==> src/rtl/templatized_alu_sequencer.sv <==
// templatized_alu_sequencer
// Issue controller and round-robin arbiter in front of the shared templatized
// ALU. Two requesters submit (op, a, b) over valid/ready. Each granted
// operation is decoded into the ALU group enables {arith, logic, shift}. The
// enables are held for the group latency, then the ALU result is captured and
// returned over a valid/ready response channel. Illegal opcodes (9-15) are
// answered with an error response and never reach the ALU.
//
// Optional feature macro: TEMPLATIZED_ALU_SEQ_FASTPATH_EN
//   When this macro is defined, a pending request can be granted in the same
//   cycle that the response is accepted, so the FSM skips IDLE.
//   When it is undefined, the FSM always passes through IDLE between
//   operations.

module templatized_alu_sequencer #(
    parameter int WIDTH     = 32,
    parameter int ARITH_LAT = 1,
    parameter int LOGIC_LAT = 1,
    parameter int SHIFT_LAT = 2
) (
    input  logic             clk,
    input  logic             rst_n,

    input  logic             req0_valid,
    output logic             req0_ready,
    input  logic [3:0]       req0_op,
    input  logic [WIDTH-1:0] req0_a,
    input  logic [WIDTH-1:0] req0_b,

    input  logic             req1_valid,
    output logic             req1_ready,
    input  logic [3:0]       req1_op,
    input  logic [WIDTH-1:0] req1_a,
    input  logic [WIDTH-1:0] req1_b,

    output logic [3:0]       alu_op_code,
    output logic [2:0]       alu_en,
    output logic [WIDTH-1:0] alu_a,
    output logic [WIDTH-1:0] alu_b,
    input  logic [WIDTH-1:0] alu_result,

    output logic             rsp_valid,
    input  logic             rsp_ready,
    output logic [WIDTH-1:0] rsp_result,
    output logic             rsp_id,
    output logic             rsp_err
);

    localparam int MAX_AL  = (ARITH_LAT > LOGIC_LAT) ? ARITH_LAT : LOGIC_LAT;
    localparam int MAX_LAT = (MAX_AL > SHIFT_LAT) ? MAX_AL : SHIFT_LAT;
    localparam int CNT_W   = $clog2(MAX_LAT) + 1;

    // The counter is loaded with latency-1 and the FSM leaves EXEC when it
    // reaches zero, so the counter never wraps.
    localparam logic [CNT_W-1:0] ARITH_CNT = CNT_W'(ARITH_LAT - 1);
    localparam logic [CNT_W-1:0] LOGIC_CNT = CNT_W'(LOGIC_LAT - 1);
    localparam logic [CNT_W-1:0] SHIFT_CNT = CNT_W'(SHIFT_LAT - 1);

    localparam logic [1:0] IDLE = 2'd0;
    localparam logic [1:0] EXEC = 2'd1;
    localparam logic [1:0] RESP = 2'd2;

    logic [1:0]       state;
    logic             rr_ptr;
    logic [2:0]       en_q;
    logic [3:0]       op_q;
    logic [WIDTH-1:0] a_q;
    logic [WIDTH-1:0] b_q;
    logic [CNT_W-1:0] cnt;
    logic [WIDTH-1:0] result_q;
    logic             id_q;
    logic             err_q;

    logic             can_grant;
    logic             grant0;
    logic             grant1;
    logic             grant_any;
    logic [3:0]       sel_op;
    logic [WIDTH-1:0] sel_a;
    logic [WIDTH-1:0] sel_b;
    logic [2:0]       sel_en;
    logic [CNT_W-1:0] sel_cnt;
    logic             sel_legal;

    // Round-robin arbitration. rr_ptr holds the last winner; on a tie the
    // other requester wins. ready is held low during reset so that all
    // outputs stay at zero.
    always_comb begin
        can_grant = 1'b0;
        if (rst_n) begin
            if (state == IDLE) begin
                can_grant = 1'b1;
            end
`ifdef TEMPLATIZED_ALU_SEQ_FASTPATH_EN
            else if (state == RESP && rsp_ready) begin
                can_grant = 1'b1;
            end
`endif
        end
        grant0    = can_grant && req0_valid && (!req1_valid || rr_ptr);
        grant1    = can_grant && req1_valid && (!req0_valid || !rr_ptr);
        grant_any = grant0 || grant1;
    end

    // Select the winning request and decode its opcode into group enables
    // and the counter load value.
    always_comb begin
        sel_op    = grant1 ? req1_op : req0_op;
        sel_a     = grant1 ? req1_a  : req0_a;
        sel_b     = grant1 ? req1_b  : req0_b;
        sel_en    = 3'b000;
        sel_cnt   = '0;
        sel_legal = 1'b0;
        case (sel_op)
            4'd0, 4'd1, 4'd2, 4'd3: begin
                sel_en    = 3'b100;
                sel_cnt   = ARITH_CNT;
                sel_legal = 1'b1;
            end
            4'd4: begin
                sel_en    = 3'b010;
                sel_cnt   = LOGIC_CNT;
                sel_legal = 1'b1;
            end
            4'd5, 4'd6, 4'd7, 4'd8: begin
                sel_en    = 3'b001;
                sel_cnt   = SHIFT_CNT;
                sel_legal = 1'b1;
            end
            default: begin
                sel_en    = 3'b000;
                sel_cnt   = '0;
                sel_legal = 1'b0;
            end
        endcase
    end

    // Main FSM. The grant load sits after the case so that it overrides the
    // RESP->IDLE move when the fast path grants straight out of RESP.
    // Illegal opcodes leave the ALU-facing registers untouched.
    always_ff @(posedge clk or negedge rst_n) begin
        if (!rst_n) begin
            state    <= IDLE;
            rr_ptr   <= 1'b1;
            en_q     <= 3'b000;
            op_q     <= 4'd0;
            a_q      <= '0;
            b_q      <= '0;
            cnt      <= '0;
            result_q <= '0;
            id_q     <= 1'b0;
            err_q    <= 1'b0;
        end else begin
            case (state)
                IDLE: begin
                    state <= IDLE;
                end
                EXEC: begin
                    if (cnt == '0) begin
                        result_q <= alu_result;
                        err_q    <= 1'b0;
                        state    <= RESP;
                    end else begin
                        cnt <= cnt - 1'b1;
                    end
                end
                RESP: begin
                    if (rsp_ready) begin
                        state <= IDLE;
                    end
                end
                default: begin
                    state <= IDLE;
                end
            endcase

            if (grant_any) begin
                rr_ptr <= grant1;
                id_q   <= grant1;
                if (sel_legal) begin
                    op_q  <= sel_op;
                    a_q   <= sel_a;
                    b_q   <= sel_b;
                    en_q  <= sel_en;
                    cnt   <= sel_cnt;
                    state <= EXEC;
                end else begin
                    err_q    <= 1'b1;
                    result_q <= '0;
                    state    <= RESP;
                end
            end
        end
    end

    assign req0_ready  = grant0;
    assign req1_ready  = grant1;
    assign alu_en      = (state == EXEC) ? en_q : 3'b000;
    assign alu_op_code = op_q;
    assign alu_a       = a_q;
    assign alu_b       = b_q;
    assign rsp_valid   = (state == RESP);
    assign rsp_result  = result_q;
    assign rsp_id      = id_q;
    assign rsp_err     = err_q;

endmodule
==> config.mk <==
export PLATFORM = asap7
export DESIGN_NAME = templatized_alu_sequencer
export DESIGN_NICKNAME = d
export VERILOG_FILES = /design/src/rtl/templatized_alu_sequencer.sv
export SDC_FILE = /design/constraint.sdc
export NUM_CORES = 1
export LEC_CHECK = 0
export BUFFER_PORTS_ARGS = -buffer_cell BUFx2_ASAP7_75t_R
export CAP_MARGIN = 20
export CORE_MARGIN = 2.5
export CORE_UTILIZATION = 35
export CORNER = TC
export CTS_CLUSTER_SIZE = 12
export DETAILED_ROUTE_END_ITERATION = 6
export REMOVE_ABC_BUFFERS = 1
export SYNTH_ARGS = -nofsm -noshare
export SYNTH_HDL_FRONTEND = slang
export SYNTH_SLANG_ARGS = --single-unit
==> constraint.sdc <==
# times in ps, capacitances in fF
create_clock -name clk -period 400 [get_ports clk]
set_input_delay 20 -clock clk [delete_from_list [all_inputs] [get_ports clk]]
set_output_delay 20 -clock clk [all_outputs]
set_load 1 [all_outputs]
[Word-level counts from Yosys, hierarchy flattened]
Memory sizes are Yosys's and may differ from the RTL's.
Cells that the tools add are included.
Storage, ports and cells
  bits in registers: 110
  ROM bits: 80
  input port bits: 173
  logic and storage cells: 53
  memories: 1
Memories
  (name not given): depth 16, bits a word 5, rd ports 1, clocked after memory_dff 0, write ports 0, line 114  | case (sel_op)
Cells by class
  $add $sub $neg: 1
  equal/unequal tests: 4
  muxes and demuxes: 23
  reduce and logical (&&, ||, !) cells: 14
Operators by type and width (count)
  two-way mux 32 bit: 6
  two-way mux 2 bit: 8
  two-way mux 1 bit: 6
  logical AND 1 bit: 4
  zero test 2 bit: 2
  two-way mux 4 bit: 1
  one-hot mux 2 bit (2 select lines): 1
  AND reduction 2 bit: 2
  zero test 1 bit: 3
  logical OR 1 bit: 3
  two-way mux 3 bit: 1
  != test 3 x 1 -> 1 bit, second input constant: 1
  != test 3 bit, second input constant: 1
  equality test 2 x 1 -> 1 bit, second input constant: 1
  equality test 2 bit, second input constant: 1
  subtractor 2 x 1 -> 2 bit, second input constant: 1

[Longest topological paths before layout]
Gate-level depths: netlist of the first run.
An unclocked memory read counts as a cell.
  word-level depth: 9
  depth in mapped cells: 9
  depth with buffers taken out: 6

[Worst setup path after synthesis of the first run]
No wires, ideal clock.
  path type: reg2reg
  from: reg state[1]
  to: reg a_q[10], in the netlist alu_a[10]
  setup time: 18.8 ps
  arrival: 276.7 ps
  data required time: 381.2 ps
  path slack: 104.5 ps
  stages on the path, launching flop included: 10
  cell sequence: DFFASRHQNx1 -> BUFx6f -> NAND3x2 -> AO211x2 -> INVx3 -> NAND3x2 -> BUFx12f -> BUFx6f -> AO31x2 -> OA21x2
Between the ends
  longest elaborated chain between the ends: 8
  elaborated cells between the ends (all ways): 12
  those cells by class: mux (4); reduce/logical (7); memory (1)
Ends and longest elaborated chain
  start, declared: line 63  | logic [1:0] state;
  start signal, assigned: line 143  | state <= IDLE;
  start signal, assigned: line 156  | state <= IDLE;
  start signal, assigned: line 162  | state <= RESP;
  zero test 2 bit *: line 91  | if (state == IDLE) begin
  two-way mux 1 bit *: line 91
  two-way mux 1 bit *: line 90  | if (rst_n) begin
  logical AND 1 bit (2 in a row): line 101  | grant1 = can_grant && req1_valid && (!req0_valid || !rr_ptr);
  two-way mux 4 bit: line 108  | sel_op = grant1 ? req1_op : req0_op;
  memory read (16 x 5 bit)
  AND reduction 2 bit (no source line)
  end signal, assigned: line 182  | a_q <= sel_a;
  end, declared: line 67  | logic [WIDTH-1:0] a_q;
Every way passes the cells marked *; elsewhere a longest branch is shown, timed or not.
A chain may end at the register's enable or synchronous reset.

[Final worst setup path of the first run]
  from: reg state[0]
  to: reg b_q[1], in the netlist alu_b[1]
Between the ends
  longest elaborated chain between the ends: 8
  elaborated cells between the ends (all ways): 12
  those cells by class: mux (4); reduce/logical (7); memory (1)
Ends and longest elaborated chain
  zero test 2 bit *: line 91
  two-way mux 1 bit *: line 91
  two-way mux 1 bit *: line 90
  logical AND 1 bit (2 in a row): line 101
  two-way mux 4 bit: line 108
  memory read (16 x 5 bit)
  AND reduction 2 bit (no source line)
  end signal, assigned: line 183  | b_q <= sel_b;
  end, declared: line 68  | logic [WIDTH-1:0] b_q;
Marked as above.

==> impl_metrics.json, run 1 <==
{
  "status": "complete, no violations",
  "power_per_cell_area_nw_per_um2": 12830,
  "synth.lib_cells_used.distinct": 29,
  "rows": 61,
  "routed-via-count": 8297,
  "wl_um": 3035,
  "detail_route.vias_per_cell": 6.368,
  "cts.sinks": 110,
  "power_switching_share_pct": 34.86,
  "detail_route.drc_violations": 0,
  "synth.top_cells.by_area": "DFFASRHQNx1 (42%), AO31x2 (16%), OA21x2 (7.3%), AO21x1 (6.2%), AND2x2 (6.1%)",
  "synth_top_area_cell": "DFFASRHQNx1",
  "kind_of_end_point_of_the_critical_path": "flop",
  "maxClockFrequency_ghz": 2.751,
  "drv.max_cap_violation_count": 0,
  "antenna_cells_inserted": 0,
  "vdd.ir_drop.worst_uv": 5143,
  "grt_first_pass_wirelength_um": 4470,
  "cts_tree": "built",
  "grt_overflow": 0,
  "rsz_0062_raised_after_global_routing": "false",
  "clk-insertion-delay-late_ps": 68,
  "final_wtd_congestion": 0.5334,
  "h_tree_depth_reported_by_cts": 3,
  "worst_pin_slew_ps": 282.3,
  "cts_post_setup_buffers_inserted": 0,
  "pre_cts_ws_ps": 70.74,
  "final.fill_count": 1442,
  "synthesis_warning_total": 1,
  "grt_util_all_layers_pct": 7.409,
  "grt.m3_usage_pct": 11.98,
  "combPwrFrac_pct": 55.5,
  "power.internal_uw": 1146,
  "max_slew_margin_pct": 11.78,
  "critPathLaunchType": "flop",
  "die_area_sq_um": 473.9,
  "design_power_total_uw": 1760,
  "drt-initial-drc-count": 161,
  "tritonroute_pass_1_iters": 4,
  "cts_inserted_buffers": 9,
  "finalMaxSlewViolations": 0,
  "floorplan.initialDensity_pct": 35.82,
  "ys_seq_elements": 110,
  "post_synth.cell_area_avg_sq_um": 0.1489,
  "m4_usage_pct": 6.101,
  "synth_most_common_cell": "INVx1",
  "drive_above_1_share_pct": 63.25,
  "synth_common_cells": "INVx1 (111), DFFASRHQNx1 (110), AO21x1 (70), OA21x2 (70), AND2x2 (69)",
  "clk_root_buffer_cell": "BUFx4",
  "critical_path_at_ps": 430,
  "min_setup_slack_post_route_ps": 36.49,
  "type_of_the_worst_setup_path": "reg2reg",
  "detailed_place_hpwl_um": 2266,
  "drt-wirelength-per-cell_um": 2.329,
  "dominantRegCellSynth": "DFFASRHQNx1",
  "clk_path_buf_depth": 2,
  "seq_area_frac_synth_pct": 42.36,
  "power.clock.fraction_pct": 9.9,
  "p_seq_share_pct": 34.6,
  "fin_crit_sh_pct": 90.88,
  "worst_hold_check_path_type": "in2reg",
  "min_period_ps": 363.5,
  "synthToLayoutAreaGrowth_pct": 39.39,
  "via_count_of_the_first_global_routing_pass": 7431,
  "design.core.area_sq_um": 274.8,
  "netlist_area_sq_um": 98.43,
  "m2_usage_pct": 16.39,
  "critical-path-slowest-cell": "DFFASRHQNx1",
  "finalSetupViolations": 0,
  "ioPinCount": 281,
  "total_leakage_power_uw": 0.09900,
  "finalHoldViolations": 0,
  "clock_skew_ps": 5.377,
  "pin_count_of_the_biggest_net_entering_global_routing": 76,
  "power_switching_uw": 613.6,
  "dieHeight_um": 21.77,
  "postPlaceCellArea_sq_um": 124.0,
  "cts.clk_slew.worst_paths_ps": 33,
  "crit_path_max_fanout": 71,
  "synthCells": 661,
  "synth_top_area_share_pct": 42.36,
  "fp.dieW_um": 21.77,
  "grt_busiest_layer": "M2",
  "finalNetCount": 1349,
  "critical_path_required_ps": 467,
  "antenna_violating_nets_post_route": 0,
  "final_cell_area_sq_um": 137.2,
  "critical_path.cell_chain": "NAND3x2, AO211x2, INVx3, BUFx6f, AND2x2, AO21x1, BUFx2, OA21x2",
  "buffer_ports.inserted": 280,
  "slowest_delay_ps": 81,
  "postSynth.asyncResetShare_pct": 100.0
}
-- cells by family (layout without fill, tap and decap cells) --
logic type      count (synthesis)  in the layout  synth area share [%]
buf+inv                       168            579                 9.999
compound gates                255            255                 35.39
other cells                     1            110               0.04444
simple gates                  127            127                 12.21
flops                         110            110                 42.36
-- final timing paths --
kind | startpoint | to | slack (ps) | cells after the start
worst min-delay path | req1_b[25] | alu_b[25]$_DFFE_PN0P_ | 3 | 4
worst max-delay path | state[0]$_DFFE_PN0P_ | alu_b[1]$_DFFE_PN0P_ | 36 | 8
worst min register to register | rsp_err$_DFF_PN0_ | rsp_err$_DFF_PN0_ | 56 | 1
worst max register to register | state[0]$_DFFE_PN0P_ | alu_b[1]$_DFFE_PN0P_ | 36 | 8
min in group asynchronous | rst_n | rsp_result[17]$_DFF_PN0_ | 12 | 4
max in group asynchronous | rst_n | rr_ptr$_DFFE_PN1P_ | 260 | 4
-- power groups by stage --
stage                     Clock, uW  Sequential (uW)  Combinational, uW
after global placement            0              618                950
after floorplan                   0              615                640
after detailed placement          0              619                953
after CTS                       179              609                981
after global routing            187              616               1040
final                           174              608                977
-- area by class of cell --
| cell class | count | area (sq um) | share of cell area [%] |
|---|---|---|---|
| multi-input cells | 382 | 46.85 | 34.14 |
| flip-flops and latches | 110 | 41.70 | 30.39 |
| clock inverters | 5 | 0.7144 | 0.5207 |
| tie cells | 110 | 4.811 | 3.507 |
| repair buffers | 451 | 33.48 | 24.40 |
| well taps | 122 | 3.558 | 2.593 |
| inverters | 112 | 4.928 | 3.592 |
| clock buffers | 11 | 1.166 | 0.8502 |
-- metal layers --
metal	part of all wire, %	vias up	routed length [um]
M6	0	0	0
M5	5.4	0	163
M7	0	-	0
M3	39	598	1178
M1	-	3120	-
M4	18	131	550
M2	38	4448	1143
-- per-stage QoR --
step           utilization, %  TNS (ps)  hold WS (ps)  std cells
2_1_floorplan               -    -33513        -6.668        714
3_3_place_gp            45.13         0         51.34       1132
3_5_place_dp            45.13         0         50.45       1132
4_1_cts                 48.70         0       0.02293       1257
5_1_grt                 49.92         0       0.03548       1303
6_report                49.92         0         3.117       1303
-- cell usage in the layout (no fill, tap or decap) --
cell	count
AO22x1	2
AO211x2	2
BUFx4	9
TIEHIx1	110
NOR2x1	4
AO31x2	67
OAI22x1	1
AND3x1	4
BUFx2	435
OAI21x1	3
AND2x2	69
INVx1	111
CKINVDCx5p33	1
OA211x2	37
AO21x1	70
BUFx8	1
BUFx3	12
AND4x1	1
DFFASRHQNx1	110
BUFx10	1
OA21x2	70
INVx3	1
OR3x1	8
INVx4	1
BUFx6f	4
NAND3x1	1
INVx5	3
AO32x1	1
NAND2x1	7
AO21x2	1
OR2x2	29
NAND3x2	4
AOI211x1	1
-- flip-flops by register name, indices dropped and copies added (netlist names) --
signal       flops
alu_a           32
alu_b           32
alu_op_code      4
cnt              2
en_q             3
rr_ptr           1
rsp_err          1
rsp_id           1
rsp_result      32
state            2
-- worst max-delay path, delay by kind of cell, from the launching register on --
kind	cells	cell delay, ps
AO/OA/AOI/OAI	3	83
buffers and inverters	3	65
AND/OR/NAND/NOR	2	79
flip-flops	1	81
-- timing repair --
item | in CTS | in global routing
setup endpoints to repair | 0 | 0
hold buffers | 109 | 46
resized for setup | 0 | 0
endpoints found under the hold margin | 127 | 40
Power figures use the tool's default switching activity.
==> run 2: changes to the inputs <==
--- a/config.mk
+++ b/config.mk
@@ -8,10 +8,11 @@
 export BUFFER_PORTS_ARGS = -buffer_cell BUFx2_ASAP7_75t_R
 export CAP_MARGIN = 20
 export CORE_MARGIN = 2.5
-export CORE_UTILIZATION = 35
+export CORE_UTILIZATION = 50
 export CORNER = TC
 export CTS_CLUSTER_SIZE = 12
 export DETAILED_ROUTE_END_ITERATION = 6
+export PLACE_DENSITY = 0.8
 export REMOVE_ABC_BUFFERS = 1
 export SYNTH_ARGS = -nofsm -noshare
 export SYNTH_HDL_FRONTEND = slang
==> run 2 against run 1 <==
  * The flow now finishes with violations (hold timing)
  * Via count shrank 1.9%
  * Non-clock buffer count decreased by 55
  * Sequential power barely moved
  * Count of clock-buffer cells in the layout grew 1
  * Critical path depth decreased by 3
  * Routed wire length decreased by 3.5%
==> impl_metrics.json, run 2 (synthesis results as in run 1) <==
{
  "violated_checks": "hold timing",
  "vdd.ir_drop.worst_uv": 3388,
  "design.core.area_sq_um": 192.6,
  "drive_above_1_share_pct": 61.42,
  "wl_um": 2928,
  "cts_inserted_buffers": 9,
  "total_leakage_power_uw": 0.09498,
  "antenna_violating_nets_post_route": 0,
  "critical_path_required_ps": 380,
  "floorplan.initialDensity_pct": 51.11,
  "crit_path_max_fanout": 71,
  "fin_cells": 1227,
  "clock_skew_ps": 3.829,
  "finalHoldViolations": 5,
  "routed-via-count": 8141,
  "cts.clk_slew.worst_paths_ps": 28,
  "reg2reg_from": "state[0]$_DFFE_PN0P_",
  "kind_of_end_point_of_the_critical_path": "primary output",
  "cts.sinks": 110,
  "rr_worst_depth": 7,
  "critPathLaunchType": "flop",
  "grt_util_all_layers_pct": 9.176,
  "cts_tree": "built",
  "h_tree_depth_reported_by_cts": 3,
  "clk_root_buffer_cell": "BUFx4",
  "worst_setup_path_startpoint": "state[0]$_DFFE_PN0P_",
  "layout_common_cells": "BUFx2 (383), INVx1 (111), DFFASRHQNx1 (110), TIEHIx1 (110)",
  "power_per_cell_area_nw_per_um2": 13120,
  "final_cell_area_sq_um": 132.3,
  "drt-initial-drc-count": 154,
  "max_slew_margin_pct": 9.484,
  "finalNetCount": 1294,
  "detail_route.drc_violations": 0,
  "min_period_ps": 370.7,
  "clk-insertion-delay-late_ps": 66,
  "fp.dieW_um": 19.03,
  "drv.max_cap_violation_count": 0,
  "critical_path_at_ps": 351,
  "place.detailed.instances": 1110,
  "ioPinCount": 281,
  "dieHeight_um": 19.03,
  "synthToLayoutAreaGrowth_pct": 34.36,
  "final_core_util_pct": 68.67,
  "grt_first_pass_wirelength_um": 4224,
  "buffer_ports.inserted": 280,
  "tritonroute_pass_1_iters": 4,
  "final_wtd_congestion": 0.5532,
  "finalMaxSlewViolations": 0,
  "finalSetupViolations": 0,
  "type_of_the_worst_setup_path": "reg2out",
  "via_count_of_the_first_global_routing_pass": 7331,
  "worst_pin_slew_ps": 289.7,
  "worst_hold_check_path_type": "in2async",
  "drt-wirelength-per-cell_um": 2.386,
  "critical_path.reg2reg.endpoint": "alu_b[8]$_DFFE_PN0P_",
  "die_area_sq_um": 362.1,
  "clk_path_buf_depth": 2,
  "final_common_cell": "BUFx2",
  "cts_resized": 0,
  "cts_post_setup_buffers_inserted": 0,
  "fin_hold_ws_ps": -14.71,
  "pin_count_of_the_biggest_net_entering_global_routing": 111,
  "detail_route.vias_per_cell": 6.635,
  "maxClockFrequency_ghz": 2.698,
  "detailed_place_hpwl_um": 2187,
  "postPlaceCellArea_sq_um": 123.3,
  "r2r_setup_slack_ps": 42,
  "status": "finished with violations",
  "grt_overflow": 0,
  "rows": 51,
  "antenna_cells_inserted": 0,
  "setup_total_negative_slack_ps": 0,
  "rsz_0062_raised_after_global_routing": "false",
  "fin_crit_sh_pct": 92.67
}
-- run 2: cell types whose count changed in the layout (fill, tap and decap cells not counted) --
cell / change
CKINVDCx5p33: -1
BUFx8: -1
BUFx3: -4
BUFx2: -52
INVx5: -3
BUFx6f: +3
INVx3: +2
-- run 2: what timing repair did --
action | 4_1_cts | 5_1_grt
endpoints found under the setup margin | 0 | 0
endpoints found under the hold margin | 109 | 24
hold buffers | 78 | 24
-- run 2: per-stage QoR --
step           hold slack (ps)  total power, uW  setup WS, ps
2_1_floorplan           -6.668             1255        -367.9
3_3_place_gp             51.74             1554         60.44
3_5_place_dp             51.04             1567         57.31
4_1_cts                 0.2942             1737         44.87
5_1_grt                 0.2141             1798         18.02
6_report                -14.71             1735         29.33
-- run 2: worst max path at each step --
| stage | endpoint | cells past startpoint | slack, ps |
|---|---|---|---|
| 2_1_floorplan | cnt[1]$_DFF_PN0_ | 6 | -368 |
| 3_3_place_gp | en_q[0]$_DFFE_PN0P_ | 6 | 60 |
| 3_5_place_dp | en_q[0]$_DFFE_PN0P_ | 6 | 57 |
| 4_1_cts | req1_ready | 5 | 45 |
| 5_1_grt | req1_ready | 5 | 18 |
| 6_report | req1_ready | 5 | 29 |
-- run 2: layer usage --
metal,up-vias,track usage (%),routed length [um]
M5,4,3.834,174
M1,3008,-,-
M2,4315,18.88,998
M6,0,0,0
M4,130,7.460,533
M7,-,0,0
M3,684,15.57,1221
-- run 2: layout make-up --
type                    count  area, sq um
fillers                   941        60.33
multi-input cells         382        46.85
flip-flops and latches    110        41.70
repair buffers            396        29.50
inverters                 112        4.928
tie cells                 110        4.811
well taps                 102        2.974
clock buffers              12        1.268
clock inverters             3       0.2333
-- run 2: report_power, final --
part | switching, uW | internal (uW)
clock network | 102 | 59.5
registers | 56.4 | 555
logic | 445 | 517
total | 604 | 1130
-- run 2: worst max-delay path, stage by stage, from the launching register on --
cell         delay, ps
DFFASRHQNx1         79
NAND3x2             26
AO211x2             50
INVx3               19
BUFx6f              39
BUFx2               43
==> run 3: changes to the inputs <==
--- a/config.mk
+++ b/config.mk
@@ -13,6 +13,7 @@
 export CTS_CLUSTER_SIZE = 12
 export DETAILED_ROUTE_END_ITERATION = 6
 export PLACE_DENSITY = 0.8
+export RECOVER_POWER = 100
 export REMOVE_ABC_BUFFERS = 1
 export SYNTH_ARGS = -nofsm -noshare
 export SYNTH_HDL_FRONTEND = slang
==> constraint.sdc (replaced) <==
# times in ps, capacitances in fF
create_clock -name clk -period 430 [get_ports clk]
set_input_delay 21.5 -clock clk [delete_from_list [all_inputs] [get_ports clk]]
set_output_delay 21.5 -clock clk [all_outputs]
set_load 1 [all_outputs]
==> run 3 against run 2 <==
  * The flow finishes with violations (capacitance limit, slew limit)
  * Sequential power decreased by 6.7%
  * Routed wire length is 1.4% lower
  * Sequential share of layout area is 0.18 points higher
==> impl_metrics.json, run 3 (synthesis results as in run 1) <==
{
  "m4_usage_pct": 7.653,
  "detail_route.drc_violations": 0,
  "buffer_ports.inserted": 280,
  "cts_resized": 0,
  "finalMaxSlewViolations": 106,
  "violated_checks": "capacitance limit, slew limit",
  "final.fill_count": 990,
  "finalSetupViolations": 0,
  "floorplan.initialDensity_pct": 51.11,
  "drt-m2-wl_um": 979,
  "grt.m3_usage_pct": 15.51,
  "grt_overflow": 0,
  "amount_of_wire_on_m3_after_detailed_routing_um": 1172,
  "worst_pin_slew_ps": 485.7,
  "grt_first_pass_wirelength_um": 4249,
  "power_per_cell_area_nw_per_um2": 12340,
  "total_leakage_power_uw": 0.09395,
  "maxClockFrequency_ghz": 2.434,
  "worst_setup_path_startpoint": "state[1]$_DFFE_PN0P_",
  "detailed_place_hpwl_um": 2142,
  "drt-initial-drc-count": 177,
  "clock_skew_ps": 4.633,
  "postPlaceCellArea_sq_um": 122.9,
  "clk-insertion-delay-late_ps": 67,
  "finalHoldViolations": 0,
  "layout_common_cells": "BUFx2 (380), INVx1 (111), DFFASRHQNx1 (110), TIEHIx1 (110)",
  "status": "finished with violations",
  "vdd.ir_drop.worst_uv": 4562,
  "critical_path_at_ps": 461,
  "fin_crit_sh_pct": 95.55,
  "h_tree_depth_reported_by_cts": 3,
  "grt_busiest_layer": "M2",
  "tritonroute_pass_1_iters": 4,
  "clk_path_buf_depth": 2,
  "crit_path_max_fanout": 46,
  "finalNetCount": 1287,
  "grt_util_all_layers_pct": 9.238,
  "worst_hold_check_path_type": "in2reg",
  "detail_route.vias_per_cell": 6.522,
  "critPathLaunchType": "flop",
  "kind_of_end_point_of_the_critical_path": "flop",
  "antenna_cells_inserted": 0,
  "cts_inserted_buffers": 9,
  "final_cell_area_sq_um": 131.5,
  "setup_total_negative_slack_ps": 0,
  "cts.sinks": 110,
  "wl_um": 2886,
  "cts_hold_repair.buffers": 84,
  "amount_of_wire_on_m4_after_detailed_routing_um": 546,
  "cts_post_setup_buffers_inserted": 0,
  "clk_root_buffer_cell": "BUFx4",
  "routed-via-count": 7963,
  "cts_tree": "built",
  "rows": 51,
  "hold_start": "alu_result[26]",
  "pin_count_of_the_biggest_net_entering_global_routing": 106,
  "m2_usage_pct": 19.05,
  "synthToLayoutAreaGrowth_pct": 33.61,
  "rsz_0062_raised_after_global_routing": "false",
  "final_common_cell": "BUFx2",
  "via_count_of_the_first_global_routing_pass": 7521,
  "critical_path_required_ps": 480,
  "die_area_sq_um": 362.1,
  "reg2reg_from": "state[1]$_DFFE_PN0P_",
  "type_of_the_worst_setup_path": "reg2reg",
  "fp.dieW_um": 19.03,
  "drv.max_cap_violation_count": 1,
  "drt-wirelength-per-cell_um": 2.364,
  "ioPinCount": 281,
  "drive_above_1_share_pct": 61.04,
  "dieHeight_um": 19.03,
  "antenna_violating_nets_post_route": 0,
  "max_slew_margin_pct": -51.78,
  "min_period_ps": 410.9,
  "final_wtd_congestion": 0.5570,
  "cts.clk_slew.worst_paths_ps": 33,
  "design.core.area_sq_um": 192.6
}
==> run 3: worst max-delay path: stages (launching register included) <==
cell	delay, ps
DFFASRHQNx1	97
NAND3x2	17
AO211x2	38
INVx3	13
NAND3x1	18
NAND3x1	95
BUFx6f	58
OA21x2	37
==> run 3: layout make-up <==
type | instances | area (sq um) | share of cell area [%]
clock inverters | 5 | 0.4957 | 0.3769
well taps | 102 | 2.974 | 2.262
tie cells | 110 | 4.811 | 3.659
clock buffers | 11 | 1.298 | 0.9867
repair buffers | 389 | 28.72 | 21.84
flip-flops and latches | 110 | 41.70 | 31.71
inverters | 112 | 4.928 | 3.747
multi-input cells | 382 | 46.58 | 35.42
==> run 3: path summary, 6_finish.rpt <==
kind	slack, ps	depth (start not counted)	endpoint
worst max-delay path	19	7	alu_b[28]$_DFFE_PN0P_
worst min-delay path	2	3	rsp_result[26]$_DFF_PN0_
worst max register to register	19	7	alu_b[28]$_DFFE_PN0P_
worst min register to register	56	1	rsp_err$_DFF_PN0_
max in group asynchronous	200	5	alu_b[28]$_DFFE_PN0P_
min in group asynchronous	16	5	en_q[0]$_DFFE_PN0P_
==> run 3: per-layer routing <==
layer	vias up	part of all wire, %
M7	-	0
M5	0	6.5
M4	130	19
M6	0	0
M1	2997	-
M3	641	41
M2	4195	34
==> run 3: report_power, final <==
part / leakage [uW] / internal (uW) / switching, uW
clock: 0.00223 / 62.8 / 106
combinational: 0.0719 / 478 / 406
sequential: 0.0198 / 516 / 53.9
==> run 3: through the flow <==
step	cells	utilization, %	hold slack (ps)	setup WS, ps	power (uW)
detailed placement	1106	63.82	19.99	39.08	1452
CTS	1206	67.93	0.3135	33.79	1630
global route	1221	68.29	0.1379	9.227	1683
floorplan	714	-	-5.168	-337.9	1167
finish	1221	68.29	2.201	19.12	1623
global placement	1106	63.82	19.79	41.27	1440
